[src/rtl/adder_share_arbiter_if.sv]
// adder_share_arbiter_if: request, adder and response signals of adder_share_arbiter
interface adder_share_arbiter_if #(parameter int WIDTH = 4, parameter int NREQ = 4);
  localparam int ID_W = $clog2(NREQ);
  logic [NREQ-1:0] req_valid, req_ready;
  logic [NREQ*WIDTH-1:0] req_a, req_b;
  logic [WIDTH-1:0] add_a, add_b;
  logic [WIDTH:0] add_sum, rsp_sum;
  logic rsp_valid, rsp_ready, busy;
  logic [ID_W-1:0] rsp_id;
  logic [7:0] op_cnt;
  modport master (
    output req_valid, req_a, req_b, add_sum, rsp_ready,
    input req_ready, add_a, add_b, rsp_valid, rsp_id, rsp_sum, busy, op_cnt
  );
  modport slave (
    input req_valid, req_a, req_b, add_sum, rsp_ready,
    output req_ready, add_a, add_b, rsp_valid, rsp_id, rsp_sum, busy, op_cnt
  );
endinterface

[src/rtl/adder_share_arbiter.sv]
// adder_share_arbiter: shares one external adder among NREQ requesters, IDLE->ADD->RESP.
// Define ARB_FIXED_PRIO_EN for fixed lowest-index priority instead of round-robin.
module adder_share_arbiter #(
  parameter int WIDTH = 4,
  parameter int NREQ = 4
) (
  input logic clk,
  input logic rst_n,
  adder_share_arbiter_if.slave bus
);
  localparam int ID_W = $clog2(NREQ);
  typedef enum logic [1:0] {IDLE, ADD, RESP} state_t;
  state_t state_q;
  logic [ID_W-1:0] grant, cand, rsp_id_q;
  logic [WIDTH-1:0] sel_a, sel_b, add_a_q, add_b_q;
  logic [WIDTH:0] rsp_sum_q;
  logic rsp_valid_q;
  logic [7:0] op_cnt_q;
`ifndef ARB_FIXED_PRIO_EN
  logic [ID_W-1:0] rr_q;
`endif
  // descending scan so the candidate nearest the search start is assigned last and wins
  always_comb begin
    grant = '0;
    cand = '0;
    sel_a = '0;
    sel_b = '0;
    for (int k = NREQ - 1; k >= 0; k--) begin
`ifdef ARB_FIXED_PRIO_EN
      cand = ID_W'(k);
`else
      cand = ID_W'((int'(rr_q) + k) % NREQ);
`endif
      if (bus.req_valid[cand]) grant = cand;
    end
    for (int i = 0; i < NREQ; i++)
      if (ID_W'(i) == grant) begin
        sel_a = bus.req_a[i*WIDTH +: WIDTH];
        sel_b = bus.req_b[i*WIDTH +: WIDTH];
      end
  end
  assign bus.req_ready = (rst_n && state_q == IDLE && |bus.req_valid) ? NREQ'(1) << grant : '0;
  assign bus.add_a = add_a_q;
  assign bus.add_b = add_b_q;
  assign bus.rsp_valid = rsp_valid_q;
  assign bus.rsp_id = rsp_id_q;
  assign bus.rsp_sum = rsp_sum_q;
  assign bus.busy = state_q != IDLE;
  assign bus.op_cnt = op_cnt_q;
  always_ff @(posedge clk or negedge rst_n) begin
    if (!rst_n) begin
      state_q <= IDLE;
`ifndef ARB_FIXED_PRIO_EN
      rr_q <= '0;
`endif
      add_a_q <= '0;
      add_b_q <= '0;
      rsp_valid_q <= 1'b0;
      rsp_id_q <= '0;
      rsp_sum_q <= '0;
      op_cnt_q <= '0;
    end else begin
      case (state_q)
        IDLE: if (|bus.req_valid) begin
          add_a_q <= sel_a;
          add_b_q <= sel_b;
          rsp_id_q <= grant;
`ifndef ARB_FIXED_PRIO_EN
          rr_q <= ID_W'((int'(grant) + 1) % NREQ);
`endif
          state_q <= ADD;
        end
        ADD: begin
          rsp_sum_q <= bus.add_sum;
          rsp_valid_q <= 1'b1;
          state_q <= RESP;
        end
        RESP: if (bus.rsp_ready) begin
          rsp_valid_q <= 1'b0;
          op_cnt_q <= op_cnt_q + 8'd1;
          state_q <= IDLE;
        end
        default: state_q <= IDLE;
      endcase
    end
  end
endmodule

[src/flat_wrapper.sv]
// flat-port wrapper written by rule: the top's interface ports become plain ports
module adder_share_arbiter_flat 
#(
  parameter int WIDTH = 4,
  parameter int NREQ = 4
)
  (clk, rst_n, bus_req_valid, bus_req_a, bus_req_b, bus_add_sum, bus_rsp_ready, bus_req_ready, bus_add_a, bus_add_b, bus_rsp_valid, bus_rsp_id, bus_rsp_sum, bus_busy, bus_op_cnt);
  adder_share_arbiter_if #(.WIDTH(WIDTH), .NREQ(NREQ)) bus_i ();
  input logic clk;
  input logic rst_n;
  input wire logic [$bits(bus_i.req_valid)-1:0] bus_req_valid;
  input wire logic [$bits(bus_i.req_a)-1:0] bus_req_a;
  input wire logic [$bits(bus_i.req_b)-1:0] bus_req_b;
  input wire logic [$bits(bus_i.add_sum)-1:0] bus_add_sum;
  input wire logic [$bits(bus_i.rsp_ready)-1:0] bus_rsp_ready;
  output wire logic [$bits(bus_i.req_ready)-1:0] bus_req_ready;
  output wire logic [$bits(bus_i.add_a)-1:0] bus_add_a;
  output wire logic [$bits(bus_i.add_b)-1:0] bus_add_b;
  output wire logic [$bits(bus_i.rsp_valid)-1:0] bus_rsp_valid;
  output wire logic [$bits(bus_i.rsp_id)-1:0] bus_rsp_id;
  output wire logic [$bits(bus_i.rsp_sum)-1:0] bus_rsp_sum;
  output wire logic [$bits(bus_i.busy)-1:0] bus_busy;
  output wire logic [$bits(bus_i.op_cnt)-1:0] bus_op_cnt;
  assign bus_i.req_valid = bus_req_valid;
  assign bus_i.req_a = bus_req_a;
  assign bus_i.req_b = bus_req_b;
  assign bus_i.add_sum = bus_add_sum;
  assign bus_i.rsp_ready = bus_rsp_ready;
  assign bus_req_ready = bus_i.req_ready;
  assign bus_add_a = bus_i.add_a;
  assign bus_add_b = bus_i.add_b;
  assign bus_rsp_valid = bus_i.rsp_valid;
  assign bus_rsp_id = bus_i.rsp_id;
  assign bus_rsp_sum = bus_i.rsp_sum;
  assign bus_busy = bus_i.busy;
  assign bus_op_cnt = bus_i.op_cnt;
  adder_share_arbiter #(.WIDTH(WIDTH), .NREQ(NREQ)) u_core (.clk(clk), .rst_n(rst_n), .bus(bus_i));
endmodule
[config.mk]
export PLATFORM = ihp-sg13g2
export DESIGN_NAME = adder_share_arbiter_flat
export DESIGN_NICKNAME = d
export VERILOG_FILES = /design/src/rtl/adder_share_arbiter_if.sv /design/src/rtl/adder_share_arbiter.sv /design/src/flat_wrapper.sv
export SDC_FILE = /design/constraint.sdc
export NUM_CORES = 1
export LEC_CHECK = 0
export ABC_CLOCK_PERIOD_IN_PS = 2100
export BUFFER_PORTS_ARGS = -buffer_cell sg13g2_buf_2
export CAP_MARGIN = 20
export CORE_MARGIN = 22
export CORE_UTILIZATION = 46
export CTS_CLUSTER_DIAMETER = 60
export DETAILED_ROUTE_END_ITERATION = 12
export PLACE_DENSITY = 0.74
export SYNTH_ARGS = -nofsm -noshare
export SYNTH_HDL_FRONTEND = slang
export SYNTH_SLANG_ARGS = --single-unit
export TNS_END_PERCENT = 1
[constraint.sdc]
create_clock -name clk -period 2.1 [get_ports clk]
set_input_delay 0.42 -clock clk [delete_from_list [all_inputs] [get_ports clk]]
set_output_delay 0.42 -clock clk [all_outputs]
set_load 0.1 [all_outputs]
# --- Word-level counts from Yosys, hierarchy flattened ---
# Cells that the tools add are included.
totals:
  output_inout_bits: 29
  ff_bits: 28
  elab_cells: 62
op_classes:
  magnitude_cmp: 4
  eq_ne: 7
  n_addsub: 5
  mux: 26
  shift: 1
  reduce_logical: 11
op_table:
  columns: ["cell", "count"]
  rows:
  - ["4-bit two-way mux", 9]
  - ["2-bit by 3-bit < comparator with 1-bit output (second input constant)", 4]
  - ["2-bit two-way mux", 6]
  - ["8-bit by 1-bit adder with 8-bit output (second input constant)", 1]
  - ["1-bit binary-select mux with 2-bit select", 4]
  - ["2-bit AND reduction", 4]
  - ["2-bit case mux with 3 select lines", 1]
  - ["1-bit two-way mux", 5]
  - ["2-bit by 1-bit adder with 2-bit output (second input constant)", 2]
  - ["2-bit adder (second input constant)", 2]
  - ["2-bit equality test (first input constant)", 2]
  - ["2-bit logical NOT", 2]
  - ["2-bit inequality test (second input constant)", 2]
  - ["2-bit nonzero test", 2]
  - ["4-bit OR reduction", 1]
  - ["1-bit by 2-bit left shift with 4-bit output (first input constant)", 1]
  - ["1-bit by 2-bit equality test with 1-bit output (first input constant)", 1]
  - ["2-bit by 1-bit equality test with 1-bit output (second input constant)", 1]
  - ["2-bit equality test (second input constant)", 1]
  - ["1-bit logical AND", 2]
  - ["1-bit case mux with 2 select lines", 1]

# --- Logic depth before layout (Yosys ltp) ---
# Gate-level depths: netlist (run 1).
depth:
  depth_word: 12
  mapped_depth: 8
  ltp_nobuf: 6

# --- Worst setup path after synthesis (run 1) ---
# OpenSTA, ideal clock, no wires.
synth_path:
  path_type: "register -> output"
  from: "register u_core.state_q[1]"
  to: "output port bus_req_ready[1]"
  slack_ns: -0.069
  arrival_time_ns: 1.749
  path_stages_with_launch: 8
  n_path_buf: 2
  t_required_ns: 1.680
  cell_sequence: "dfrbpq_1 or2_1 or2_1 buf_2 inv_1 buf_1 nand3_1 nor2_1"
synth_via:
  elab_chain_len: 4
synth_lines:
  columns: ["element", "line", "rtl"]
  rows:
  - ["start, declared", "adder_share_arbiter.sv:13", "state_t state_q;"]
  - ["start signal, assigned", "adder_share_arbiter.sv:52", "state_q <= IDLE;"]
  - ["start signal, assigned", "adder_share_arbiter.sv:71", "state_q <= ADD;"]
  - ["start signal, assigned", "adder_share_arbiter.sv:76", "state_q <= RESP;"]
  - ["2-bit logical NOT", "adder_share_arbiter.sv:42", "assign bus.req_ready = (rst_n && state_q == IDLE && |bus.req_valid) ? NREQ'(1) << grant : '0;"]
  - ["1-bit logical AND (2 in series)", "adder_share_arbiter.sv:42", null]
  - ["4-bit two-way mux", "adder_share_arbiter.sv:42", null]
  - ["end, declared", "flat_wrapper.sv:16", "output wire logic [$bits(bus_i.req_ready)-1:0] bus_req_ready;"]
# No other way between the ends.

# --- Worst setup path after layout (run 1) ---
layout_path:
  from: "register u_core.rr_q[1]"
  to: "output port bus_req_ready[2]"
layout_via:
  elab_chain_len: 9
layout_lines:
  columns: ["element", "line", "rtl"]
  rows:
  - ["start, declared", "adder_share_arbiter.sv:20", "logic [ID_W-1:0] rr_q;"]
  - ["start signal, assigned", "adder_share_arbiter.sv:69", "rr_q <= ID_W'((int'(grant) + 1) % NREQ);"]
  - ["2-bit adder", "adder_share_arbiter.sv:32", "cand = ID_W'((int'(rr_q) + k) % NREQ);"]
  - ["1-bit binary-select mux with 2-bit select", "adder_share_arbiter.sv:34", "if (bus.req_valid[cand]) grant = cand;"]
  - ["1-bit two-way mux (implied by the code)", "adder_share_arbiter.sv:34", null]
  - ["2-bit two-way mux (3 in series)", "adder_share_arbiter.sv:34", null]
  - ["2-bit two-way mux (*)", "adder_share_arbiter.sv:34", null]
  - ["1-bit by 2-bit left shift with 4-bit output (*)", "adder_share_arbiter.sv:42", null]
  - ["4-bit two-way mux (*)", "adder_share_arbiter.sv:42", null]
# Every way passes the cells marked *; elsewhere a longest branch is shown, timed or not. The select of a mux whose other input is x is not followed.

==> summary.md, run 1 <==
| Metric | Value |
|---|---|
| Min cycle time layout | `approximately 1.9 ns` |
| Mux share of post-synthesis cell area | `slightly below 4%` |
| Cells on worst reg2reg path | `6` |
| Final non-filler cell total | `between 200 and 250` |
| Post-detail-place hpwl | `~5300 µm` |
| First DRT Iteration DRCs | `63` |
| H-tree levels | `2` |
| Max Clock Skew | `between 0.005 and 0.006 ns` |
| WL Metal3 | `approximately 3200 µm` |
| Crit Path Category | `reg -> out` |
| Worst min path class | `reg -> reg` |
| Pwr dens | `about 770 nW/µm²` |
| I/O Pins | `73` |
| Total of max-cap violations | `0` |
| Worst-case clock buffer depth | `2` |
| Syn Std Cell Area | `between 2000 and 3000 µm²` |
| Wl on Metal2 | `roughly 3000 µm` |
| Sequential element share of the synthesized area | `49.5%` |
| GRT overflow | `0` |
| Die area | `~15,000 µm²` |
| Syn Area/Cell | `17.2 µm²` |
| Hold slack | `0.281 ns` |
| Clock Latency Late Sink | `approximately 0.19 ns` |
| Compound-Gate Fraction of Synth Area | `~14%` |
| Yosys cell types | `27` |
| Hold Crit Depth | `1` |
| RePlAce Congestion | `slightly below 0.6` |
| Ant. Diodes | `0` |
| CP Max Fanout | `8` |
| XOR/XNOR Fraction of Synth Area | `4.71%` |
| Wire length of the first global-routing pass | `between 9000 and 10,000 µm` |
| WL/cell | `~26 µm` |
| Crit path cell chain | `mux2_1, o21ai_1, or2_1, nand3_1, nor2_1, buf_16` |
| Synth warn | `1` |
| Metal4 wire len | `between 10 and 15 µm` |
| Max-fanout violation count | `0` |
| Share of cells above drive strength 1 | `a little under a third` |
| Total negative slack | `0 ns` |
| Via count | `roughly 1.3k` |
| Nets | `288` |
| VDD IR max | `6160 µV` |
| Hold Fails Final Rpt | `0` |
| Post-route ant nets | `0` |
| Die width | `between 100 and 150 µm` |
| Post-CTS Setup Inserts | `0` |
| Worst Max-Slew Pin Slew | `0.344 ns` |
| Period utilization | `89.5%` |
| Leakage | `around 0.17 µW` |
| Initial antenna violation count | `0` |
| PostCTS Resize Cnt | `0` |
| # Taps | `0` |
| Clock root buffer | `buf_4` |
| Row count | `20` |
| Initial Util | `between 40 and 50%` |
| Critical Path RT | `1.68 ns` |
| Crit. path cell count | `6` |
| Slowest cell on the critical path | `dfrbpq_1` |
| Synth-to-layout area growth | `29.5%` |
| Ys flop type | `dfrbpq_1` |
| Via-per-instance ratio | `between 5 and 6` |
| Syn Nets | `~200` |
| Clock-pin slew on the worst setup and hold paths | `0.05 ns` |
| Total power | `2760 µW` |
| Clk sink count | `28` |
| RSZ-0062 raised after global routing | `no` |
| Finished Core Util | `about three fifths` |
| Mapped Cells | `between 150 and 200` |
| Post-synthesis simple-gate area fraction | `roughly 20%` |
| Clock buffer count from CTS | `5` |
| Largest family of logic cells by synthesized area | `simple AND/OR/NAND/NOR gates` |
| CORE AREA | `5840 µm²` |
| WL final | `roughly 6200 µm` |
| CTS tree | `built` |
| CP Buf/Inv Count | `1` |
| FF+latch count, synth | `28` |
| Number of global-route vias before repair | `around 1.5k` |
| Crit-path leading delay family | `simple AND/OR/NAND/NOR gates` |
| Worst Setup End Kind | `output pin` |
| Worst rel slew slack | `86.3%` |
| Final Max Slew Viols | `0` |
| Port Buf Inserts | `72` |
| DRT Pass-1 Iters | `4` |
| Worst stage delay on the critical path | `0.27 ns` |
| Final setup viols | `0` |
| Placed cells | `237` |
| Die height | `roughly 120 µm` |
| Max Clk Rate | `between 500 and 600 MHz` |
| Worst EP arrival | `roughly 1.5 ns` |
| Largest net degree at the start of global routing | `9` |
| Post-CTS Hold Fix Bufs | `0` |
| DRC errors left | `0` |
| Startpoint types | `register` |
| Run status | `completed` |
| GRT Util Overall | `5.91%` |
## sequential cells by signal (all words and copies together), names as in the netlist
name and flops:
u_core.bus.op_cnt 8, u_core.bus.rsp_sum 5, u_core.bus.add_a 4, u_core.bus.add_b 4, u_core.bus.rsp_id 2, u_core.rr_q 2
u_core.state_q 2, u_core.bus.rsp_valid 1
## stage by stage
step / setup WS, ns / cell area, µm²
detailed placement: 0.250 / 3520
global placement: 0.291 / 3520
global route: 0.111 / 3590
CTS: 0.221 / 3590
floorplan: -0.0693 / 2770
finish: 0.220 / 3590
## power by group
part | internal, µW | total [µW] | switching (µW)
clock | 87.9 | 187 | 99.3
sequential | 1040 | 1140 | 99.6
combinational | 395 | 1440 | 1040
total | 1520 | 2760 | 1240
## metal layers
metal / global-route usage [%] / share of wire, %
Metal3: 10.4 / 51
Metal4: 0 / 0.23
Metal5: 0 / 0
Metal2: 13.7 / 48
## Yosys cell counts (all sizes together), types with 3 or more instances
cell | count | area (µm²)
mux2 | 6 | 109
or2 | 4 | 36.3
a221oi | 9 | 131
nor2b | 16 | 145
xnor2 | 6 | 87.1
a21oi | 4 | 36.3
dfrbpq | 28 | 1370
inv | 12 | 65.3
or3 | 3 | 38.1
xor2 | 3 | 43.5
a22oi | 13 | 141
nor2 | 16 | 116
nand3 | 3 | 27.2
o21ai | 7 | 63.5
and3 | 5 | 63.5
buf | 9 | 147
nand2 | 8 | 58.1
## area by class of cell
type	instances	area, µm²
fillers	309	2250
inverters	12	65.3
clock buffers	5	72.6
multi-input cells	112	1190
flip-flops and latches	28	1370
repair buffers	85	893
## worst reg2reg max path, delay by kind of cell, from the launching register on
family	cells	stage delay [ns]
AOI/OAI and AO/OA	3	0.41
buffers and inverters	1	0.20
DFF	1	0.27
muxes	1	0.21
and+or+nand+nor	1	0.21
## cells in the final DEF, fill, tap and decap left out
cell type  instances
nand3b_1           2
nor4_1             1
nand3_1            3
and3_1             5
xor2_1             3
mux2_1             6
nor2_1            16
a21o_1             1
buf_4              5
dfrbpq_1          28
or3_1              3
nor2b_1           16
buf_2             68
a21oi_1            4
buf_1             13
xnor2_1            6
a22oi_1           13
and2_1             2
nand2_1            8
inv_1             12
buf_16             4
a221oi_1           9
nand2b_1           1
or2_1              4
o21ai_1            7
nor3_1             2
## worst paths after layout
check                                      from                    end  slack [ns]
setup / recovery                 u_core.rr_q[1]       bus_req_ready[2]        0.22
hold / removal             u_core.bus.op_cnt[7]   u_core.bus.op_cnt[7]        0.28
setup reg to reg                 u_core.rr_q[1]    u_core.bus.add_a[3]        0.67
hold reg to reg            u_core.bus.op_cnt[7]   u_core.bus.op_cnt[7]        0.28
max in group asynchronous                 rst_n    u_core.bus.add_b[2]        0.97
min in group asynchronous                 rst_n  u_core.bus.rsp_sum[3]        0.59
## logic make-up after synthesis
family,after synthesis
buffers and inverters,21
AOI/OAI and AO/OA,34
DFF,28
and+or+nand+nor,63
muxes,6
xor gates and xnor gates,9
Power figures use the tool's default switching activity.
==> inputs of run 2 (changes only) <==
--- a/config.mk
+++ b/config.mk
@@ -12,7 +12,7 @@
 export CORE_UTILIZATION = 46
 export CTS_CLUSTER_DIAMETER = 60
 export DETAILED_ROUTE_END_ITERATION = 12
-export PLACE_DENSITY = 0.74
+export PLACE_DENSITY = 0.77
 export SYNTH_ARGS = -nofsm -noshare
 export SYNTH_HDL_FRONTEND = slang
 export SYNTH_SLANG_ARGS = --single-unit
==> run 2 against run 1 <==
Combinational power hardly changed; wire length fell by 1.1%; cell area down 2.0%; die area unchanged; global-route usage is 0.064 points lower; via count fell by 2.1%; worst setup slack improved by 0.0072 ns; register-to-register slack about the same; critical endpoint unchanged; largest cell class unchanged.
==> summary.md, run 2 (synthesized netlist as in run 1, its figures left out) <==
| Metric | Value |
|---|---|
| Run status | `completed` |
| Wl on Metal2 | `2950 µm (-1.4%)` |
| Clk sink count | `28 (unchanged)` |
| Leakage | `0.167 µW (+0.98%)` |
| H-tree levels | `2 (unchanged)` |
| Layout fillers | `320 (+3.6%)` |
| Worst-case clock buffer depth | `2 (unchanged)` |
| PostCTS Resize Cnt | `0 (unchanged)` |
| Startpoint types | `register` |
| Wire length of the first global-routing pass | `9270 µm (-2.1%)` |
| Ant. Diodes | `0 (unchanged)` |
| DRC errors left | `0 (unchanged)` |
| Crit Path Category | `reg -> out` |
| Post-CTS Setup Inserts | `0 (unchanged)` |
| Row count | `20 (unchanged)` |
| Initial antenna violation count | `0 (unchanged)` |
| Total of max-cap violations | `0 (unchanged)` |
| Placed cells | `237 (unchanged)` |
| Synth-to-layout area growth | `26.9%` |
| Psw | `1240 µW (-0.42%)` |
| Max Clock Skew | `0.00420 ns (-0.000841 ns)` |
| CORE AREA | `5840 µm² (unchanged)` |
| Worst Setup End Kind | `output pin` |
| Worst min path class | `reg -> reg` |
| WL final | `6120 µm (-1.1%)` |
| WL Metal3 | `3120 µm (-2.2%)` |
| Port Buf Inserts | `72 (unchanged)` |
| Pwr dens | `778 nW/µm² (+1.2%)` |
| Clock root buffer | `buf_4` |
| Final Max Slew Viols | `0 (unchanged)` |
| Post-route ant nets | `0 (unchanged)` |
| Die height | `122 µm (unchanged)` |
| WL/cell | `25.3 µm (-1.1%)` |
| Clock share of power | `6.8% (about the same)` |
| GRT overflow | `0 (unchanged)` |
| Via count | `1,320 (-2.1%)` |
| Worst EP arrival | `1.45 ns (about the same)` |
| Final non-filler cell total | `242 (unchanged)` |
| Post-detail-place hpwl | `5260 µm (-0.37%)` |
| Metal4 wire len | `54 µm (+290%)` |
| Flop pwr share | `41.4% (+0.2 points)` |
| Max Clk Rate | `534 MHz (+0.38%)` |
| Nets | `288 (unchanged)` |
| Die area | `14,800 µm² (unchanged)` |
| Max-fanout violation count | `0 (unchanged)` |
| Total power | `2740 µW (-0.81%)` |
| Worst Max-Slew Pin Slew | `0.333 ns (-0.0109 ns)` |
| Largest net degree at the start of global routing | `9 (unchanged)` |
| First DRT Iteration DRCs | `61 (-3.2%)` |
| Worst rel slew slack | `86.7% (+0.43 points)` |
| Number of global-route vias before repair | `1,420 (-2.4%)` |
| Switching Share | `45.1% (+0.18 points)` |
| VDD IR max | `14,300 µV (+130%)` |
| DRT Pass-1 Iters | `4 (unchanged)` |
| Clock buffer count from CTS | `5 (unchanged)` |
| Combinational power share | `51.8% (-0.2 points)` |
| RSZ-0062 raised after global routing | `no` |
| Die width | `122 µm (unchanged)` |
| Share of cells above drive strength 1 | `31.8% (unchanged)` |
| I/O Pins | `73 (unchanged)` |
| GRT Util Overall | `5.85% (-0.064 points)` |
| Clock-pin slew on the worst setup and hold paths | `0.05 ns (about the same)` |
| Hold Fails Final Rpt | `0 (unchanged)` |
| Max FFs per register | `8 (unchanged)` |
| Clock Latency Late Sink | `0.19 ns (about the same)` |
| CTS tree | `built` |
| RePlAce Congestion | `0.600 (+0.67%)` |
| R2R Setup Slk | `0.66 ns (about the same)` |
| CP Max Fanout | `8 (unchanged)` |
| Internal power | `1500 µW (-1.1%)` |
| Period utilization | `89.2% (-0.34 points)` |
| Finished Core Util | `60.2% (-1.2 points)` |
| Final setup viols | `0 (unchanged)` |
| Leading cell type in the layout, fill and taps excluded | `buf_2` |
| Most frequent cells in the layout | `70 x buf_2, 28 x dfrbpq_1, 16 x nor2b_1, 16 x nor2_1` |
| Min cycle time layout | `1.87 ns (-0.00719 ns)` |
| Initial Util | `47.5% (unchanged)` |
| Critical Path RT | `1.68 ns (about the same)` |
| Via-per-instance ratio | `5.45 (-2.1%)` |
| Post-CTS Hold Fix Bufs | `0 (unchanged)` |
| # Taps | `0 (unchanged)` |
-- run 2: changes by cell type in the layout (fill, tap and decap cells not counted) --
cell,previous run,this run
buf_2,68,70
buf_16,4,2
-- run 2: path summary, 6_finish.rpt --
check / from / end / depth (start not counted)
max: u_core.rr_q[1] / bus_req_ready[2] / 6
min: u_core.bus.op_cnt[7] / u_core.bus.op_cnt[7] / 1
max in group asynchronous: rst_n / u_core.bus.op_cnt[5] / 4
min in group asynchronous: rst_n / u_core.rr_q[0] / 1
max reg2reg: u_core.rr_q[1] / u_core.bus.add_a[1] / 6
min reg2reg: u_core.bus.op_cnt[7] / u_core.bus.op_cnt[7] / 1
-- run 2: worst max-delay path, cell delays in order (launching register included) --
cell and delay, ns:
dfrbpq_1 0.26, mux2_1 0.20, o21ai_1 0.14, or2_1 0.21
nand3_1 0.14, nor2_1 0.17, buf_16 0.14
-- run 2: final cells by class --
class | count | area [µm²] | area share, %
Timing Repair Buffer | 85 | 820 | 23.3
Sequential cell | 28 | 1370 | 39.0
Multi-Input combinational cell | 112 | 1190 | 33.8
Inverter | 12 | 65.3 | 1.86
Clock buffer | 5 | 72.6 | 2.06
-- run 2: layer usage --
layer / GRT usage (%) / share of wire [%]
Metal5: 0 / 0
Metal4: 0 / 0.88
Metal3: 10.6 / 51
Metal2: 13.0 / 48
-- run 2: stage by stage --
stage                     setup WS, ns  hold slack, ns  area [µm²]  setup TNS [ns]
after floorplan                -0.0693           0.286        2770          -0.274
after global placement           0.284           0.269        3450               0
after detailed placement         0.248           0.279        3450               0
after CTS                        0.212           0.294        3520               0
after global routing            0.0626           0.307        3520               0
final                            0.227           0.288        3520               0
-- run 2: power groups by stage --
stage	combinational [µW]	sequential (µW)	clock, µW
floorplan	543	1760	0
global placement	1420	1140	0
detailed placement	1430	1150	0
CTS	1430	1140	192
global route	1500	1160	206
finish	1420	1130	187
==> inputs of run 3 (changes only) <==
--- a/config.mk
+++ b/config.mk
@@ -12,7 +12,7 @@
 export CORE_UTILIZATION = 46
 export CTS_CLUSTER_DIAMETER = 60
 export DETAILED_ROUTE_END_ITERATION = 12
-export PLACE_DENSITY = 0.77
+export PLACE_DENSITY = 0.78
 export SYNTH_ARGS = -nofsm -noshare
 export SYNTH_HDL_FRONTEND = slang
 export SYNTH_SLANG_ARGS = --single-unit
==> run 3 against run 2 <==
Via count is 1.1% higher; first-iteration DRC count is 31% lower; non-clock buffer count did not move; worst setup slack gained 0.053 ns; clock skew up 0.0028 ns; die area is the same; clock-buffer cell count stayed put; critical path type is now in -> out; largest power group unchanged.
==> summary.md, run 3 (synthesized netlist as in run 1, its figures left out) <==
| Metric | Value |
|---|---|
| Reg-to-Reg Start | `u_core.rr_q[1]` |
| Register Area | `1370 µm² (unchanged)` |
| Cells on worst reg2reg path | `7 (+1)` |
| Die height | `122 µm (unchanged)` |
| FF-to-FF End | `u_core.bus.add_a[3]` |
| Number of global-route vias before repair | `1,456 (+2.5%)` |
| Wl on Metal2 | `3100 µm (+5.4%)` |
| Finished Core Util | `61.1% (+0.87 points)` |
| Most frequent cells in the layout | `68 x buf_2, 28 x dfrbpq_1, 16 x nor2b_1, 16 x nor2_1` |
| Sink of the worst hold path | `u_core.bus.op_cnt[7]` |
| Clock share of power | `6.8% (about the same)` |
| Total power | `2760 µW (+0.78%)` |
| CP Buf/Inv Count | `2 (+1)` |
| Post-CTS Hold Fix Bufs | `0 (unchanged)` |
| GRT overflow | `0 (unchanged)` |
| Worst rel slew slack | `86.4% (-0.35 points)` |
| Post-detail-place hpwl | `5330 µm (+1.2%)` |
| Clk sink count | `28 (unchanged)` |
| Run status | `completed` |
| Post-route ant nets | `0 (unchanged)` |
| H-tree levels | `2 (unchanged)` |
| Nets | `288 (unchanged)` |
| Placed cells | `237 (unchanged)` |
| RSZ-0062 raised after global routing | `no` |
| I/O Pins | `73 (unchanged)` |
| Crit. path cell count | `7 (+1)` |
| WL Metal3 | `3040 µm (-2.4%)` |
| Startpoint types | `input port` |
| Initial Util | `47.5% (unchanged)` |
| Crit-path leading delay family | `simple AND/OR/NAND/NOR gates` |
| Hold Startpoint | `u_core.bus.op_cnt[7]` |
| Combinational power share | `52.1% (+0.3 points)` |
| Largest net degree at the start of global routing | `9 (unchanged)` |
| Pwr dens | `773 nW/µm² (-0.65%)` |
| Synth-to-layout area growth | `28.7%` |
| Crit Path Category | `in -> out` |
| VDD IR max | `3440 µV (-76%)` |
| Row count | `20 (unchanged)` |
| Max Clock Skew | `0.00702 ns (+0.00283 ns)` |
| CORE AREA | `5840 µm² (unchanged)` |
| Max Clk Rate | `550 MHz (+2.9%)` |
| Clock root buffer | `buf_4` |
| Worst Setup End Kind | `output pin` |
| Initial antenna violation count | `0 (unchanged)` |
| First DRT Iteration DRCs | `42 (-31%)` |
| Pre-CTS setup slack | `0.270 ns (+0.0223 ns)` |
| Worst stage delay on the critical path | `0.23 ns (-0.03 ns)` |
| # Taps | `0 (unchanged)` |
| Layout fillers | `323 (+0.94%)` |
| Final setup viols | `0 (unchanged)` |
| Switching Share | `45.0% (-0.11 points)` |
| Psw | `1240 µW (+0.54%)` |
| Clock Latency Late Sink | `0.19 ns (about the same)` |
| Final Max Slew Viols | `0 (unchanged)` |
| Max-fanout violation count | `0 (unchanged)` |
| RePlAce Congestion | `0.599 (-0.17%)` |
| Final WS setup | `0.281 ns (+0.0533 ns)` |
| DRT Pass-1 Iters | `4 (unchanged)` |
| Flop pwr share | `41.1% (-0.3 points)` |
| Slowest cell on the critical path | `a21oi_1` |
| Clock buffer count from CTS | `5 (unchanged)` |
| Worst Max-Slew Pin Slew | `0.342 ns (+0.00872 ns)` |
| CTS tree | `built` |
| DRC errors left | `0 (unchanged)` |
| Via-per-instance ratio | `5.52 (+1.1%)` |
| Clock-pin slew on the worst setup and hold paths | `0.04 ns (about the same)` |
| Crit path cell chain | `buf_2, nand2b_1, a21oi_1, or2_1, nand3_1, nor2_1, buf_16` |
| Die width | `122 µm (unchanged)` |
| Wire length of the first global-routing pass | `9600 µm (+3.5%)` |
| Post-CTS Setup Inserts | `0 (unchanged)` |
| Share of cells above drive strength 1 | `31.8% (unchanged)` |
| PostCTS Resize Cnt | `0 (unchanged)` |
| Critical Path RT | `1.68 ns (about the same)` |
| WL final | `6220 µm (+1.7%)` |
| Min cycle time layout | `1.82 ns (-0.0533 ns)` |
| Worst EP arrival | `1.40 ns (-0.05 ns)` |
| Via count | `1,335 (+1.1%)` |
| Leakage | `0.163 µW (-2.4%)` |
| GRT Util Overall | `5.98% (+0.14 points)` |
| Worst-case clock buffer depth | `2 (unchanged)` |
| Port Buf Inserts | `72 (unchanged)` |
| Leading cell type in the layout, fill and taps excluded | `buf_2` |
| CP Max Fanout | `8 (unchanged)` |
| Period utilization | `86.6% (-2.5 points)` |
| Footprint of the multi-input gates | `1190 µm² (unchanged)` |
| Metal4 wire len | `75 µm (+39%)` |
| Hold Crit Depth | `1 (unchanged)` |
| Hold Fails Final Rpt | `0 (unchanged)` |
| Worst min path class | `reg -> reg` |
| Ant. Diodes | `0 (unchanged)` |
| Final non-filler cell total | `242 (unchanged)` |
| Internal power | `1520 µW (+0.98%)` |
| Die area | `14,800 µm² (unchanged)` |
| Max FFs per register | `8 (unchanged)` |
| Total of max-cap violations | `0 (unchanged)` |
| R2R Setup Slk | `0.60 ns (-0.06 ns)` |
| WL/cell | `25.7 µm (+1.7%)` |
-- run 3: power by group through the flow --
| stage | Clock (µW) | Sequential [µW] | Combinational (µW) |
|---|---|---|---|
| 2_1_floorplan | 0 | 1760 | 543 |
| 3_3_place_gp | 0 | 1140 | 1440 |
| 3_5_place_dp | 0 | 1140 | 1450 |
| 4_1_cts | 192 | 1140 | 1450 |
| 5_1_grt | 207 | 1160 | 1530 |
| 6_report | 188 | 1140 | 1440 |
-- run 3: final cells by class --
cell class / count / area share [%]
repair buffers: 85 / 24.4
multi-input cells: 112 / 33.3
clock buffers: 5 / 2.03
inverters: 12 / 1.83
flip-flops and latches: 28 / 38.4
-- run 3: through the flow --
step,TNS [ns],area (µm²),hold slack (ns)
3_3_place_gp,0,3500,0.269
2_1_floorplan,-0.274,2770,0.286
6_report,0,3570,0.279
3_5_place_dp,0,3500,0.273
4_1_cts,0,3570,0.285
5_1_grt,0,3570,0.299
-- run 3: metal layers --
layer	part of all wire, %	up-vias	global-route usage (%)
Metal3	49	16	10.2
Metal4	1.2	0	0
Metal1	-	742	-
Metal2	50	577	14.2
Metal5	0	-	0
-- run 3: how the worst max path moves through the flow --
stage / start / end / slack (ns)
after CTS: bus_req_valid[2] / bus_req_ready[2] / 0.26
after floorplan: u_core.state_q[1] / bus_req_ready[1] / -0.07
after global placement: bus_req_valid[2] / bus_req_ready[2] / 0.32
after detailed placement: bus_req_valid[2] / bus_req_ready[2] / 0.27
final: bus_req_valid[2] / bus_req_ready[0] / 0.28
after global routing: u_core.rr_q[1] / bus_req_ready[2] / 0.11
